**src/rtl/divider_pkg.sv**
```systemverilog
// Shared FSM encoding and round-robin helper for the divider arbiter.
package divider_pkg;

  typedef enum logic [2:0] {
    ARB       = 3'd0,
    LAUNCH    = 3'd1,
    WAIT_BUSY = 3'd2,
    WAIT_DONE = 3'd3,
    RESP      = 3'd4
  } state_e;

  // Pointer to the requester after id, wrapping to 0 past n-1.
  function automatic int unsigned rr_advance(input int unsigned id, input int unsigned n);
    return (id + 1 >= n) ? 0 : id + 1;
  endfunction

endpackage

```
**src/rtl/divider_arbiter_if.sv**
```systemverilog
// Requester-facing bus of the divider arbiter: flat operand buses plus result return.
interface divider_arbiter_if #(
  parameter int unsigned WIDTH = 32,
  parameter int unsigned N_REQ = 4,
  parameter int unsigned ID_W  = 2
);
  logic [N_REQ-1:0]       req;
  logic [N_REQ*WIDTH-1:0] dividend_in;
  logic [N_REQ*WIDTH-1:0] divisor_in;
  logic [N_REQ-1:0]       ack;
  logic                   res_valid;
  logic [ID_W-1:0]        res_id;
  logic [WIDTH-1:0]       quotient;
  logic [WIDTH-1:0]       remainder;
  logic                   div_err;
  logic                   busy;

  modport master (
    output req, dividend_in, divisor_in,
    input  ack, res_valid, res_id, quotient, remainder, div_err, busy
  );

  modport slave (
    input  req, dividend_in, divisor_in,
    output ack, res_valid, res_id, quotient, remainder, div_err, busy
  );
endinterface

```
**src/rtl/divider_param.sv**
```systemverilog
// Sequential restoring divider: one quotient bit per cycle, WIDTH cycles per operation.
module divider_param #(
  parameter int unsigned WIDTH = 32,
  parameter int unsigned CNT_W = 5
) (
  input  logic             clk,
  input  logic             rst,
  input  logic             strt,
  input  logic [WIDTH-1:0] dividend,
  input  logic [WIDTH-1:0] divisor,
  output logic [WIDTH-1:0] quotient,
  output logic [WIDTH-1:0] remainder,
  output logic             idle,
  output logic             not_valid
);

  logic [WIDTH:0]   acc;
  logic [WIDTH-1:0] dvs;
  logic [CNT_W-1:0] cnt;
  logic [WIDTH:0]   shifted_c;
  logic [WIDTH:0]   diff_c;

  // Partial remainder shifted left with the next dividend bit, then trial-subtracted.
  assign shifted_c = {acc[WIDTH-1:0], quotient[WIDTH-1]};
  assign diff_c    = shifted_c - {1'b0, dvs};
  assign remainder = acc[WIDTH-1:0];

  always_ff @(posedge clk or posedge rst) begin
    if (rst) begin
      acc       <= '0;
      dvs       <= '0;
      cnt       <= '0;
      quotient  <= '0;
      idle      <= 1'b1;
      not_valid <= 1'b0;
    end else if (idle) begin
      if (strt) begin
        acc       <= '0;
        dvs       <= divisor;
        quotient  <= dividend;
        cnt       <= CNT_W'(WIDTH - 1);
        idle      <= 1'b0;
        not_valid <= (divisor == '0);
      end
    end else begin
      if (!diff_c[WIDTH]) begin
        acc      <= diff_c;
        quotient <= {quotient[WIDTH-2:0], 1'b1};
      end else begin
        acc      <= shifted_c;
        quotient <= {quotient[WIDTH-2:0], 1'b0};
      end
      if (cnt == '0) idle <= 1'b1;
      else           cnt  <= cnt - CNT_W'(1);
    end
  end

endmodule

```
**src/rtl/divider_arbiter.sv**
```systemverilog
// Round-robin arbiter sharing one sequential divider among N_REQ requesters.
module divider_arbiter
  import divider_pkg::*;
#(
  parameter int unsigned WIDTH = 32,
  parameter int unsigned CNT_W = 5,
  parameter int unsigned N_REQ = 4,
  parameter int unsigned ID_W  = 2
) (
  input  logic              clk,
  input  logic              rst,
  divider_arbiter_if.slave  bus
);

  state_e           state;
  state_e           state_d;
  logic [ID_W-1:0]  rr_ptr;
  logic [ID_W-1:0]  cur_id;
  logic [ID_W-1:0]  idx_c;
  logic [ID_W-1:0]  grant_id_c;
  logic             grant_c;
  logic [WIDTH-1:0] op_dvd;
  logic [WIDTH-1:0] op_dvs;
  logic             strt;
  logic [WIDTH-1:0] div_q;
  logic [WIDTH-1:0] div_r;
  logic             div_idle;
  logic             div_nv;

  // First pending requester at or after rr_ptr, wrapping modulo N_REQ.
  always_comb begin
    grant_c    = 1'b0;
    grant_id_c = '0;
    idx_c      = '0;
    for (int unsigned k = 0; k < N_REQ; k++) begin
      idx_c = ID_W'((32'(rr_ptr) + k) % N_REQ);
      if (!grant_c && bus.req[idx_c]) begin
        grant_c    = 1'b1;
        grant_id_c = idx_c;
      end
    end
  end

  always_ff @(posedge clk or posedge rst) begin
    if (rst) state <= ARB;
    else     state <= state_d;
  end

  always_comb begin
    state_d = state;
    unique case (state)
      ARB:       if (grant_c)   state_d = LAUNCH;
      LAUNCH:                   state_d = WAIT_BUSY;
      WAIT_BUSY: if (!div_idle) state_d = WAIT_DONE;
      WAIT_DONE: if (div_idle)  state_d = RESP;
      RESP:                     state_d = ARB;
      default:                  state_d = ARB;
    endcase
  end

  // Operand capture, handshake pulses and result registers.
  always_ff @(posedge clk or posedge rst) begin
    if (rst) begin
      rr_ptr        <= '0;
      cur_id        <= '0;
      op_dvd        <= '0;
      op_dvs        <= '0;
      strt          <= 1'b0;
      bus.ack       <= '0;
      bus.res_valid <= 1'b0;
      bus.res_id    <= '0;
      bus.quotient  <= '0;
      bus.remainder <= '0;
      bus.div_err   <= 1'b0;
      bus.busy      <= 1'b0;
    end else begin
      bus.ack       <= '0;
      bus.res_valid <= 1'b0;
      strt          <= 1'b0;
      bus.busy      <= (state_d != ARB);
      if (state == ARB && grant_c) begin
        cur_id  <= grant_id_c;
        op_dvd  <= bus.dividend_in[32'(grant_id_c)*WIDTH +: WIDTH];
        op_dvs  <= bus.divisor_in[32'(grant_id_c)*WIDTH +: WIDTH];
        bus.ack <= N_REQ'(1) << grant_id_c;
        strt    <= 1'b1;
      end
      if (state == WAIT_DONE && div_idle) begin
        bus.quotient  <= div_q;
        bus.remainder <= div_r;
        bus.div_err   <= div_nv;
        bus.res_id    <= cur_id;
        bus.res_valid <= 1'b1;
      end
      if (state == RESP) rr_ptr <= ID_W'(rr_advance(32'(cur_id), N_REQ));
    end
  end

  divider_param #(.WIDTH(WIDTH), .CNT_W(CNT_W)) u_div (
    .clk       (clk),
    .rst       (rst),
    .strt      (strt),
    .dividend  (op_dvd),
    .divisor   (op_dvs),
    .quotient  (div_q),
    .remainder (div_r),
    .idle      (div_idle),
    .not_valid (div_nv)
  );

endmodule

```
**src/flat_wrapper.sv**
```systemverilog
// flat-port wrapper written by rule: the top's interface ports become plain ports
module divider_arbiter_flat import divider_pkg::*;
#(
  parameter int unsigned WIDTH = 32,
  parameter int unsigned CNT_W = 5,
  parameter int unsigned N_REQ = 4,
  parameter int unsigned ID_W  = 2
)
  (clk, rst, bus_req, bus_dividend_in, bus_divisor_in, bus_ack, bus_res_valid, bus_res_id, bus_quotient, bus_remainder, bus_div_err, bus_busy);
  divider_arbiter_if #(.WIDTH(WIDTH), .N_REQ(N_REQ), .ID_W(ID_W)) bus_i ();
  input  logic clk;
  input  logic rst;
  input wire logic [$bits(bus_i.req)-1:0] bus_req;
  input wire logic [$bits(bus_i.dividend_in)-1:0] bus_dividend_in;
  input wire logic [$bits(bus_i.divisor_in)-1:0] bus_divisor_in;
  output wire logic [$bits(bus_i.ack)-1:0] bus_ack;
  output wire logic [$bits(bus_i.res_valid)-1:0] bus_res_valid;
  output wire logic [$bits(bus_i.res_id)-1:0] bus_res_id;
  output wire logic [$bits(bus_i.quotient)-1:0] bus_quotient;
  output wire logic [$bits(bus_i.remainder)-1:0] bus_remainder;
  output wire logic [$bits(bus_i.div_err)-1:0] bus_div_err;
  output wire logic [$bits(bus_i.busy)-1:0] bus_busy;
  assign bus_i.req = bus_req;
  assign bus_i.dividend_in = bus_dividend_in;
  assign bus_i.divisor_in = bus_divisor_in;
  assign bus_ack = bus_i.ack;
  assign bus_res_valid = bus_i.res_valid;
  assign bus_res_id = bus_i.res_id;
  assign bus_quotient = bus_i.quotient;
  assign bus_remainder = bus_i.remainder;
  assign bus_div_err = bus_i.div_err;
  assign bus_busy = bus_i.busy;
  divider_arbiter #(.WIDTH(WIDTH), .CNT_W(CNT_W), .N_REQ(N_REQ), .ID_W(ID_W)) u_core (.clk(clk), .rst(rst), .bus(bus_i));
endmodule
```
**config.mk**
```make
export PLATFORM = ihp-sg13g2
export DESIGN_NAME = divider_arbiter_flat
export DESIGN_NICKNAME = d
export VERILOG_FILES = /design/src/rtl/divider_pkg.sv /design/src/rtl/divider_arbiter_if.sv /design/src/rtl/divider_param.sv /design/src/rtl/divider_arbiter.sv /design/src/flat_wrapper.sv
export SDC_FILE = /design/constraint.sdc
export NUM_CORES = 1
export LEC_CHECK = 0
export ABC_AREA = 1
export BUFFER_PORTS_ARGS = -buffer_cell sg13g2_buf_2
export CORE_MARGIN = 25
export CORE_UTILIZATION = 49
export DETAILED_ROUTE_END_ITERATION = 12
export PLACE_DENSITY = 0.76
export SLEW_MARGIN = 20
export SYNTH_ARGS = -nofsm -noshare
export SYNTH_HDL_FRONTEND = slang
export SYNTH_SLANG_ARGS = --single-unit
```
**constraint.sdc**
```tcl
create_clock -name clk -period 4.9 [get_ports clk]
set_input_delay 0.735 -clock clk [delete_from_list [all_inputs] [get_ports clk]]
set_output_delay 0.735 -clock clk [all_outputs]
set_load 0.01 [all_outputs]
```
==> results.json, run 1 <==
{
  "overflow": 0,
  "ys_types": 27,
  "fmax_mhz": 276,
  "fin_util": 0.604,
  "instances_no_fill": 1912,
  "taps": 0,
  "io_buffers": 334,
  "cts-root-buf": "buf_8",
  "wire_per_inst_microns": 29.3,
  "cts-resized-gates": 0,
  "rsz0062_at_grt": "false",
  "power.leakage_uw": 1.34,
  "place_congestion": 0.629,
  "hold_class": "flip-flop to flip-flop",
  "synthesis.nets": 1735,
  "drive_above_1_share": 0.228,
  "cpMaxStageDelayCell": "buf_1",
  "p_seq_frac": 0.592,
  "drt_iter0_drc": 723,
  "syn_avg_cell_area_sq_um": 15.7,
  "drt-metal2-wl_mm": 25.5,
  "critPathRequiredTime_ns": 5.07,
  "ir_drop_uv": 2610,
  "viasPerCell": 6.08,
  "critical_path.max_stage_delay_ns": 0.27,
  "synthCells": 1473,
  "postRouteAntennaNets": 0,
  "die_y_microns": 267,
  "worstMarginPinSlew_ns": 0.603,
  "clk_pin_slew_ns": 0.02,
  "holdWs_ns": 0.284,
  "max_slew_margin": 0.760,
  "core_area_sq_um": 46600,
  "fin_crit_ns": 3.62,
  "path_max_fanout": 8,
  "worst_slack_ns": 1.28,
  "cp-end-kind": "flip-flop",
  "dp.cells": 1870,
  "dieWidth_microns": 267,
  "vias": 11600,
  "fin_skew_ns": 0.00989,
  "path_class": "flip-flop to flip-flop",
  "num_rows": 57,
  "setup_violations": 0,
  "area_delta_synth_final_pct": 21.7,
  "hold_violations": 0,
  "antenna_found_initial": 0,
  "grt_usage": 0.101,
  "totalWireLength_mm": 56.0,
  "ys_seq_area_frac": 0.523,
  "grt_max_degree": 9,
  "internal_power_uw": 3820,
  "cts_setup_buffers": 0,
  "hpwl_mm": 46.5,
  "firstDrtPassIters": 4,
  "grt_pass1_vias": 12100,
  "h-tree-depth": 3,
  "place_ws_ns": 1.33,
  "start_util": 0.496,
  "powerDensity_nw_per_um2": 159,
  "die_area_sq_um": 71500,
  "drv_cap": 0,
  "drv_fanout": 0,
  "drc": 0,
  "clk_path_buf_depth": 3,
  "cts-buffers-inserted": 40,
  "slew_viol_final": 0,
  "p_comb_frac": 0.040,
  "cts_sinks": 247,
  "syn-cell-area_sq_um": 23100,
  "grt_pass1_wl_mm": 85.2,
  "insertion_delay_ns": 0.29,
  "power_switching_share": 0.148,
  "final_nets": 2174,
  "start_kind": "flip-flop",
  "crit_path_frequent_cell": "nand2_2",
  "crit_arrival_ns": 3.79,
  "tns_ns": 0,
  "n_antenna_cell": 0,
  "p_sw_uw": 663,
  "dr_wl_metal4_mm": 1.74,
  "ios": 335,
  "synth-main-ff-cell": "dfrbpq_1",
  "pwr-share-clk": 0.368,
  "cts_hold_buf": 0,
  "ys_warn_count": 1,
  "fin_crit_sh": 0.739,
  "outcome": "finished clean",
  "cts_tree": "built",
  "ys_ff_latch": 247,
  "metal3_length_mm": 28.8
}
## final timing paths
| kind | slack, ns | startpoint | to | cells after the start |
|---|---|---|---|---|
| max | 1.28 | u_core.u_div.acc[0] | u_core.u_div.acc[25] | 39 |
| max reg2reg | 1.28 | u_core.u_div.acc[0] | u_core.u_div.acc[25] | 39 |
| min reg2reg | 0.28 | u_core.bus.remainder[13] | u_core.bus.remainder[13] | 2 |
| min in group asynchronous | 0.71 | rst | u_core.u_div.dvs[18] | 2 |
| max in group asynchronous | 2.88 | rst | u_core.bus.ack[1] | 8 |
| min | 0.28 | u_core.bus.remainder[13] | u_core.bus.remainder[13] | 2 |
## stage by stage
step	total power [uW]	cell area, sq um
finish	4480	28200
global route	4580	28200
CTS	4490	28200
detailed placement	2850	26500
global placement	2850	26500
floorplan	2760	23100
## worst max-delay path, delay by kind of cell, from the launching register on
kind	cells	cell delay (ns)
simple gates	35	2.47
buf+inv	3	0.65
flops	1	0.24
compound gates	1	0.15
## layout by cell type (no fill, tap or decap), drive strengths merged, types with 56 or more instances in the layout
master / n
buf: 528
nand2: 320
dfrbpq: 247
inv: 147
a21oi: 99
nor2: 85
nand3: 83
a22oi: 81
o21ai: 76
and2: 56
## Yosys cell counts (13+ instances only)
| master | instances | share of area |
|---|---|---|
| a22oi_1 | 81 | 0.038 |
| nand3_1 | 83 | 0.033 |
| o21ai_1 | 76 | 0.030 |
| a221oi_1 | 54 | 0.034 |
| nand2b_1 | 23 | 0.0090 |
| xnor2_1 | 23 | 0.014 |
| a21o_1 | 18 | 0.0099 |
| a21oi_1 | 99 | 0.039 |
| nand2_2 | 54 | 0.025 |
| buf_1 | 77 | 0.024 |
| nand2_1 | 266 | 0.083 |
| inv_1 | 144 | 0.034 |
| dfrbpq_1 | 247 | 0.52 |
| nor2_1 | 82 | 0.026 |
| and2_1 | 56 | 0.022 |
| nand4_1 | 13 | 0.0061 |
| mux2_1 | 33 | 0.026 |
## kinds of logic (layout without fill, tap and decap cells)
family                    Yosys count  after routing  synth area share
and+or+nand+nor                   599            599             0.214
muxes                              33             33            0.0259
DFF                               247            247             0.523
buffers and inverters             236            675            0.0685
xor gates and xnor gates           30             30            0.0188
AOI/OAI and AO/OA                 328            328             0.150
## area by class of cell
| cell class | instances | area [sq um] |
|---|---|---|
| Fill cell | 2401 | 18500 |
| Sequential cell | 247 | 12100 |
| Multi-Input combinational cell | 990 | 9460 |
| Timing Repair Buffer | 487 | 4140 |
| Clock buffer | 41 | 1660 |
| Inverter | 146 | 807 |
| Clock inverter | 1 | 5.44 |
## power by group through the flow
stage / Clock [uW] / Combinational, uW / Sequential (uW)
6_report: 1650 / 179 / 2650
5_1_grt: 1730 / 194 / 2650
4_1_cts: 1660 / 176 / 2650
3_5_place_dp: 0 / 175 / 2670
3_3_place_gp: 0 / 172 / 2670
2_1_floorplan: 0 / 70.7 / 2690
## layer usage
metal | vias up | share of wire | track usage
Metal1 | 6047 | - | -
Metal2 | 5339 | 0.46 | 0.222
Metal3 | 246 | 0.51 | 0.185
Metal4 | 0 | 0.031 | 0.000536
Metal5 | - | 0 | 0
## registers in the layout, indices dropped and copies added (netlist names), 2 cells and up
register	flops
u_core.cur_id	2
u_core.state	2
u_core.bus.remainder	32
u_core.bus.res_id	2
u_core.bus.quotient	32
u_core.bus.ack	4
u_core.u_div.dvs	32
u_core.u_div.quotient	32
u_core.u_div.acc	32
u_core.op_dvs	32
u_core.rr_ptr	2
u_core.op_dvd	32
u_core.u_div.cnt	5
(Power assumes the default switching activity.)
==> run 2, diff against run 1 <==
Clock period 4.9 ns to 2.9 ns, I/O delays scaled along.
==> run 2 against run 1 <==
Net effect:
- the run now ends with setup timing unresolved
- combinational power rose by 73%
- clock power rose by 68%
- via count rose by 2.3%
- cell count rose by 2.8%
- register-to-register slack got worse by 1.4 ns
- critical endpoint is now u_core.u_div.acc[14]
- highest routed layer unchanged
==> results.json, run 2 (same netlist as run 1, synthesis figures left out) <==
{
  "fmax_mhz": 331,
  "hold_path_depth": 2,
  "wire_per_inst_microns": 29.2,
  "most-common-layout-cells": "344 x buf_2, 249 x nand2_1, 244 x dfrbpq_1",
  "place_ws_ns": -0.121,
  "dp.cells": 1894,
  "crit_arrival_ns": 3.18,
  "instances_no_fill": 1966,
  "drc": 0,
  "power.leakage_uw": 1.31,
  "viasPerCell": 6.05,
  "postRouteAntennaNets": 0,
  "drt_iter0_drc": 690,
  "final_nets": 2228,
  "path_max_fanout": 7,
  "cts-root-buf": "buf_8",
  "area_delta_synth_final_pct": 25.6,
  "max_slew_margin": 0.779,
  "setup_violations": 33,
  "outcome": "finished, violations left",
  "vias": 11900,
  "ir_drop_uv": 11800,
  "drive_above_1_share": 0.246,
  "start_util": 0.496,
  "fin_crit_sh": 1.04,
  "critical_path.max_stage_delay_ns": 0.19,
  "die_area_sq_um": 71500,
  "fin_skew_ns": 0.00600,
  "cts_sinks": 247,
  "n_antenna_cell": 0,
  "worst_slack_ns": -0.123,
  "nFillCells": 2341,
  "insertion_delay_ns": 0.29,
  "fin_crit_ns": 3.02,
  "worstRegToRegCells": 40,
  "crit_path_frequent_cell": "nand2_2",
  "total_power_uw": 7580,
  "io_buffers": 334,
  "ios": 335,
  "die_y_microns": 267,
  "cp-end-kind": "flip-flop",
  "overflow": 0,
  "holdWs_ns": 0.282,
  "clk_path_buf_depth": 3,
  "violations": "setup timing",
  "taps": 0,
  "grt_pass1_wl_mm": 84.9,
  "worstMarginPinSlew_ns": 0.554,
  "totalWireLength_mm": 57.4,
  "hold_class": "flip-flop to flip-flop",
  "drv_fanout": 0,
  "antenna_found_initial": 0,
  "clk_pin_slew_ns": 0.03,
  "grt_pass1_vias": 12200,
  "cts_tree": "built",
  "start_kind": "flip-flop",
  "cts_hold_buf": 0,
  "layout_commonest_cell": "buf_2",
  "rsz0062_at_grt": "true",
  "h-tree-depth": 3,
  "dieWidth_microns": 267,
  "fin_util": 0.623,
  "core_area_sq_um": 46600,
  "cts-buffers-inserted": 40,
  "firstDrtPassIters": 5,
  "grt_usage": 0.101,
  "hpwl_mm": 46.8,
  "place_congestion": 0.619,
  "drv_cap": 0,
  "path_class": "flip-flop to flip-flop",
  "critPathRequiredTime_ns": 3.05,
  "grt_max_degree": 9,
  "hold_violations": 0,
  "slew_viol_final": 0,
  "powerDensity_nw_per_um2": 261,
  "cpMaxStageDelayCell": "dfrbpq_2",
  "num_rows": 57
}
==> run 2: through the flow <==
stage	cell area, sq um	setup TNS, ns
2_1_floorplan	23100	0
3_3_place_gp	26800	-0.0171
3_5_place_dp	26800	-3.16
4_1_cts	28600	-0.890
5_1_grt	29100	-10.94
6_report	29100	-2.58
==> run 2: metal layers <==
layer   wire length, microns  vias to the layer above  global-route usage
Metal4                  1640                        0                   0
Metal2                 26600                     5485               0.220
Metal5                     0                        -                   0
Metal1                     -                     6145                   -
Metal3                 29200                      265               0.187
==> run 2: critical path: cells and delay by family (launching register included) <==
kind / cells / cell delay (ns)
AND/OR/NAND/NOR: 36 / 2.28
AO/OA/AOI/OAI: 1 / 0.16
buffers and inverters: 3 / 0.22
flip-flops: 1 / 0.19
==> run 2: path summary, 6_finish.rpt <==
kind	from	slack (ns)	end
max	u_core.u_div.dvs[0]	-0.12	u_core.u_div.acc[14]
min	u_core.op_dvs[0]	0.28	u_core.u_div.dvs[0]
max reg2reg	u_core.u_div.dvs[0]	-0.12	u_core.u_div.acc[14]
min reg2reg	u_core.op_dvs[0]	0.28	u_core.u_div.dvs[0]
max in group asynchronous	rst	1.56	u_core.bus.quotient[28]
min in group asynchronous	rst	0.62	u_core.bus.remainder[24]
==> run 2: power by group <==
| group | internal [uW] | switching, uW | total, uW |
|---|---|---|---|
| Clock | 1830 | 951 | 2780 |
| Sequential | 4480 | 0 | 4480 |
| Combinational | 146 | 163 | 310 |
==> run 2: area by class of cell <==
type                            instances  area [sq um]  area share
Sequential cell                       247         12100       0.417
Multi-Input combinational cell        990          9530       0.328
Timing Repair Buffer                  541          4950       0.170
Clock buffer                           41          1660      0.0572
Inverter                              146           807      0.0278
Clock inverter                          1          5.44    0.000187
==> run 2: what timing repair did <==
item                       CTS  global route
pin swaps                    3            14
setup buffers                9            21
resized for setup            5            40
setup endpoints to repair   33            33
==> run 3, diff against run 2 <==
--- a/config.mk
+++ b/config.mk
@@ -11,4 +11,5 @@
 export CORE_UTILIZATION = 49
 export DETAILED_ROUTE_END_ITERATION = 12
+export GPL_ROUTABILITY_DRIVEN = 0
 export PLACE_DENSITY = 0.76
 export SLEW_MARGIN = 20
==> constraint.sdc (replaced) <==
create_clock -name clk -period 2.9 [get_ports clk]
set_input_delay 0.58 -clock clk [delete_from_list [all_inputs] [get_ports clk]]
set_output_delay 0.58 -clock clk [all_outputs]
set_load 0.01 [all_outputs]
==> run 3 against run 2 <==
Net effect:
- the flow still finishes with violations (setup timing)
- non-clock buffer count decreased by 4
- flip-flop and latch count unchanged
- global-route usage increased by 0.35 points
==> results.json, run 3 (same netlist as run 1, synthesis figures left out) <==
{
  "outcome": "finished, violations left",
  "violations": "setup timing",
  "hold_violations": 0,
  "final_nets": 2224,
  "grt_pass1_vias": 12500,
  "grt_pass1_wl_mm": 87.6,
  "taps": 0,
  "critical_path.max_stage_delay_ns": 0.19,
  "drc": 0,
  "die_y_microns": 267,
  "viasPerCell": 6.18,
  "grt_usage": 0.105,
  "crit_arrival_ns": 3.11,
  "fmax_mhz": 339,
  "h-tree-depth": 3,
  "cts_sinks": 247,
  "grt_max_degree": 9,
  "reg2reg_slack_ns": -0.05,
  "clk_pin_slew_ns": 0.03,
  "rsz0062_at_grt": "true",
  "r2r_end": "u_core.u_div.acc[31]",
  "cts_hold_buf": 0,
  "core_area_sq_um": 46600,
  "firstDrtPassIters": 4,
  "hold_path_depth": 2,
  "path_max_fanout": 3,
  "clk_path_buf_depth": 3,
  "most-common-layout-cells": "345 x buf_2, 259 x nand2_1, 244 x dfrbpq_1",
  "r2r-start": "u_core.u_div.dvs[0]",
  "fin_crit_ns": 2.95,
  "num_rows": 57,
  "totalWireLength_mm": 59.0,
  "slew_viol_final": 0,
  "drv_cap": 0,
  "nFillCells": 2397,
  "drt_iter0_drc": 761,
  "cts_tree": "built",
  "cp-end-kind": "flip-flop",
  "path_class": "flip-flop to flip-flop",
  "critPathRequiredTime_ns": 3.07,
  "worstMarginPinSlew_ns": 0.291,
  "fin_crit_sh": 1.02,
  "dieWidth_microns": 267,
  "worstHoldStart": "u_core.bus.remainder[27]",
  "insertion_delay_ns": 0.29,
  "powerDensity_nw_per_um2": 263,
  "layout_commonest_cell": "buf_2",
  "ir_drop_uv": 3940,
  "overflow": 0,
  "setup_violations": 32,
  "area_delta_synth_final_pct": 24.8,
  "hpwl_mm": 48.2,
  "drive_above_1_share": 0.242,
  "max_slew_margin": 0.884,
  "worstRegToRegCells": 39,
  "total_power_uw": 7580,
  "vias": 12100,
  "cpMaxStageDelayCell": "dfrbpq_2",
  "place_ws_ns": -0.126,
  "die_area_sq_um": 71500,
  "ios": 335,
  "antenna_found_initial": 0,
  "cts-root-buf": "buf_8",
  "power.leakage_uw": 1.31,
  "io_buffers": 334,
  "start_util": 0.496,
  "cts-buffers-inserted": 40,
  "crit_path_frequent_cell": "nand2_2",
  "drv_fanout": 0,
  "fin_skew_ns": 0.00670,
  "start_kind": "flip-flop",
  "worst_slack_ns": -0.0463,
  "wire_per_inst_microns": 30.1,
  "hold_class": "flip-flop to flip-flop",
  "n_antenna_cell": 0,
  "postRouteAntennaNets": 0,
  "min_to": "u_core.bus.remainder[27]"
}
[run 3: cell count changes in the layout (fill, tap and decap cells not counted), moves of 2 or more]
cell | before | now
a21oi_1 | 97 | 95
nand2_2 | 71 | 61
a21oi_2 | 2 | 4
nand2_1 | 249 | 259
buf_16 | 38 | 34
buf_1 | 180 | 177
[run 3: per-stage QoR]
stage / utilization / std cells / TNS [ns] / instance area (sq um) / hold WS [ns]
CTS: 0.614 / 1949 / -0.00602 / 28600 / 0.291
detailed placement: 0.575 / 1899 / -3.15 / 26800 / 0.283
global route: 0.619 / 1962 / -8.49 / 28900 / 0.300
global placement: 0.575 / 1899 / -0.0970 / 26800 / 0.280
finish: 0.619 / 1962 / -0.643 / 28900 / 0.285
floorplan: - / 1473 / 0 / 23100 / 0.268
[run 3: how the worst max path moves through the flow]
| stage | start | endpoint | slack (ns) | cells after the start |
|---|---|---|---|---|
| after floorplan | u_core.u_div.acc[0] | u_core.u_div.acc[1] | 0.21 | 37 |
| after global placement | u_core.u_div.dvs[0] | u_core.u_div.acc[1] | -0.01 | 38 |
| after detailed placement | u_core.u_div.dvs[0] | u_core.u_div.acc[22] | -0.13 | 38 |
| after CTS | u_core.u_div.dvs[1] | u_core.u_div.acc[23] | -0.005 | 39 |
| after global routing | u_core.u_div.dvs[0] | u_core.u_div.acc[17] | -0.29 | 39 |
| final | u_core.u_div.dvs[0] | u_core.u_div.acc[31] | -0.05 | 39 |
[run 3: area by class of cell]
class | instances | area (sq um) | area share
multi-input combinational | 990 | 9510 | 0.329
inverter | 146 | 811 | 0.0281
clock buffer | 41 | 1660 | 0.0576
sequential | 247 | 12100 | 0.419
clock inverter | 1 | 5.44 | 0.000188
timing repair buffer | 537 | 4790 | 0.166
[run 3: worst max-delay path: cells and delay by family (launching register included)]
kind	cells	cell delay, ns
flops	1	0.19
buf+inv	3	0.25
compound gates	2	0.21
simple gates	34	2.17
[run 3: report_power, final]
| group | total, uW | switching [uW] | internal (uW) |
|---|---|---|---|
| clock | 2780 | 951 | 1830 |
| combinational | 318 | 168 | 150 |
| sequential | 4480 | 0 | 4480 |
[run 3: routing by layer]
metal | GRT usage | wire length, microns | vias to the layer above
Metal3 | 0.186 | 29400 | 378
Metal4 | 0.00161 | 2290 | 2
Metal2 | 0.236 | 27300 | 5608
Metal5 | 0 | 15 | -
Metal1 | - | - | 6146
[run 3: what timing repair did]
action	4_1_cts	5_1_grt
setup buffers	8	13
gates resized for setup	12	22
endpoints found under the setup margin	32	33
hold endpoints to repair	0	0
pin swaps	2	28
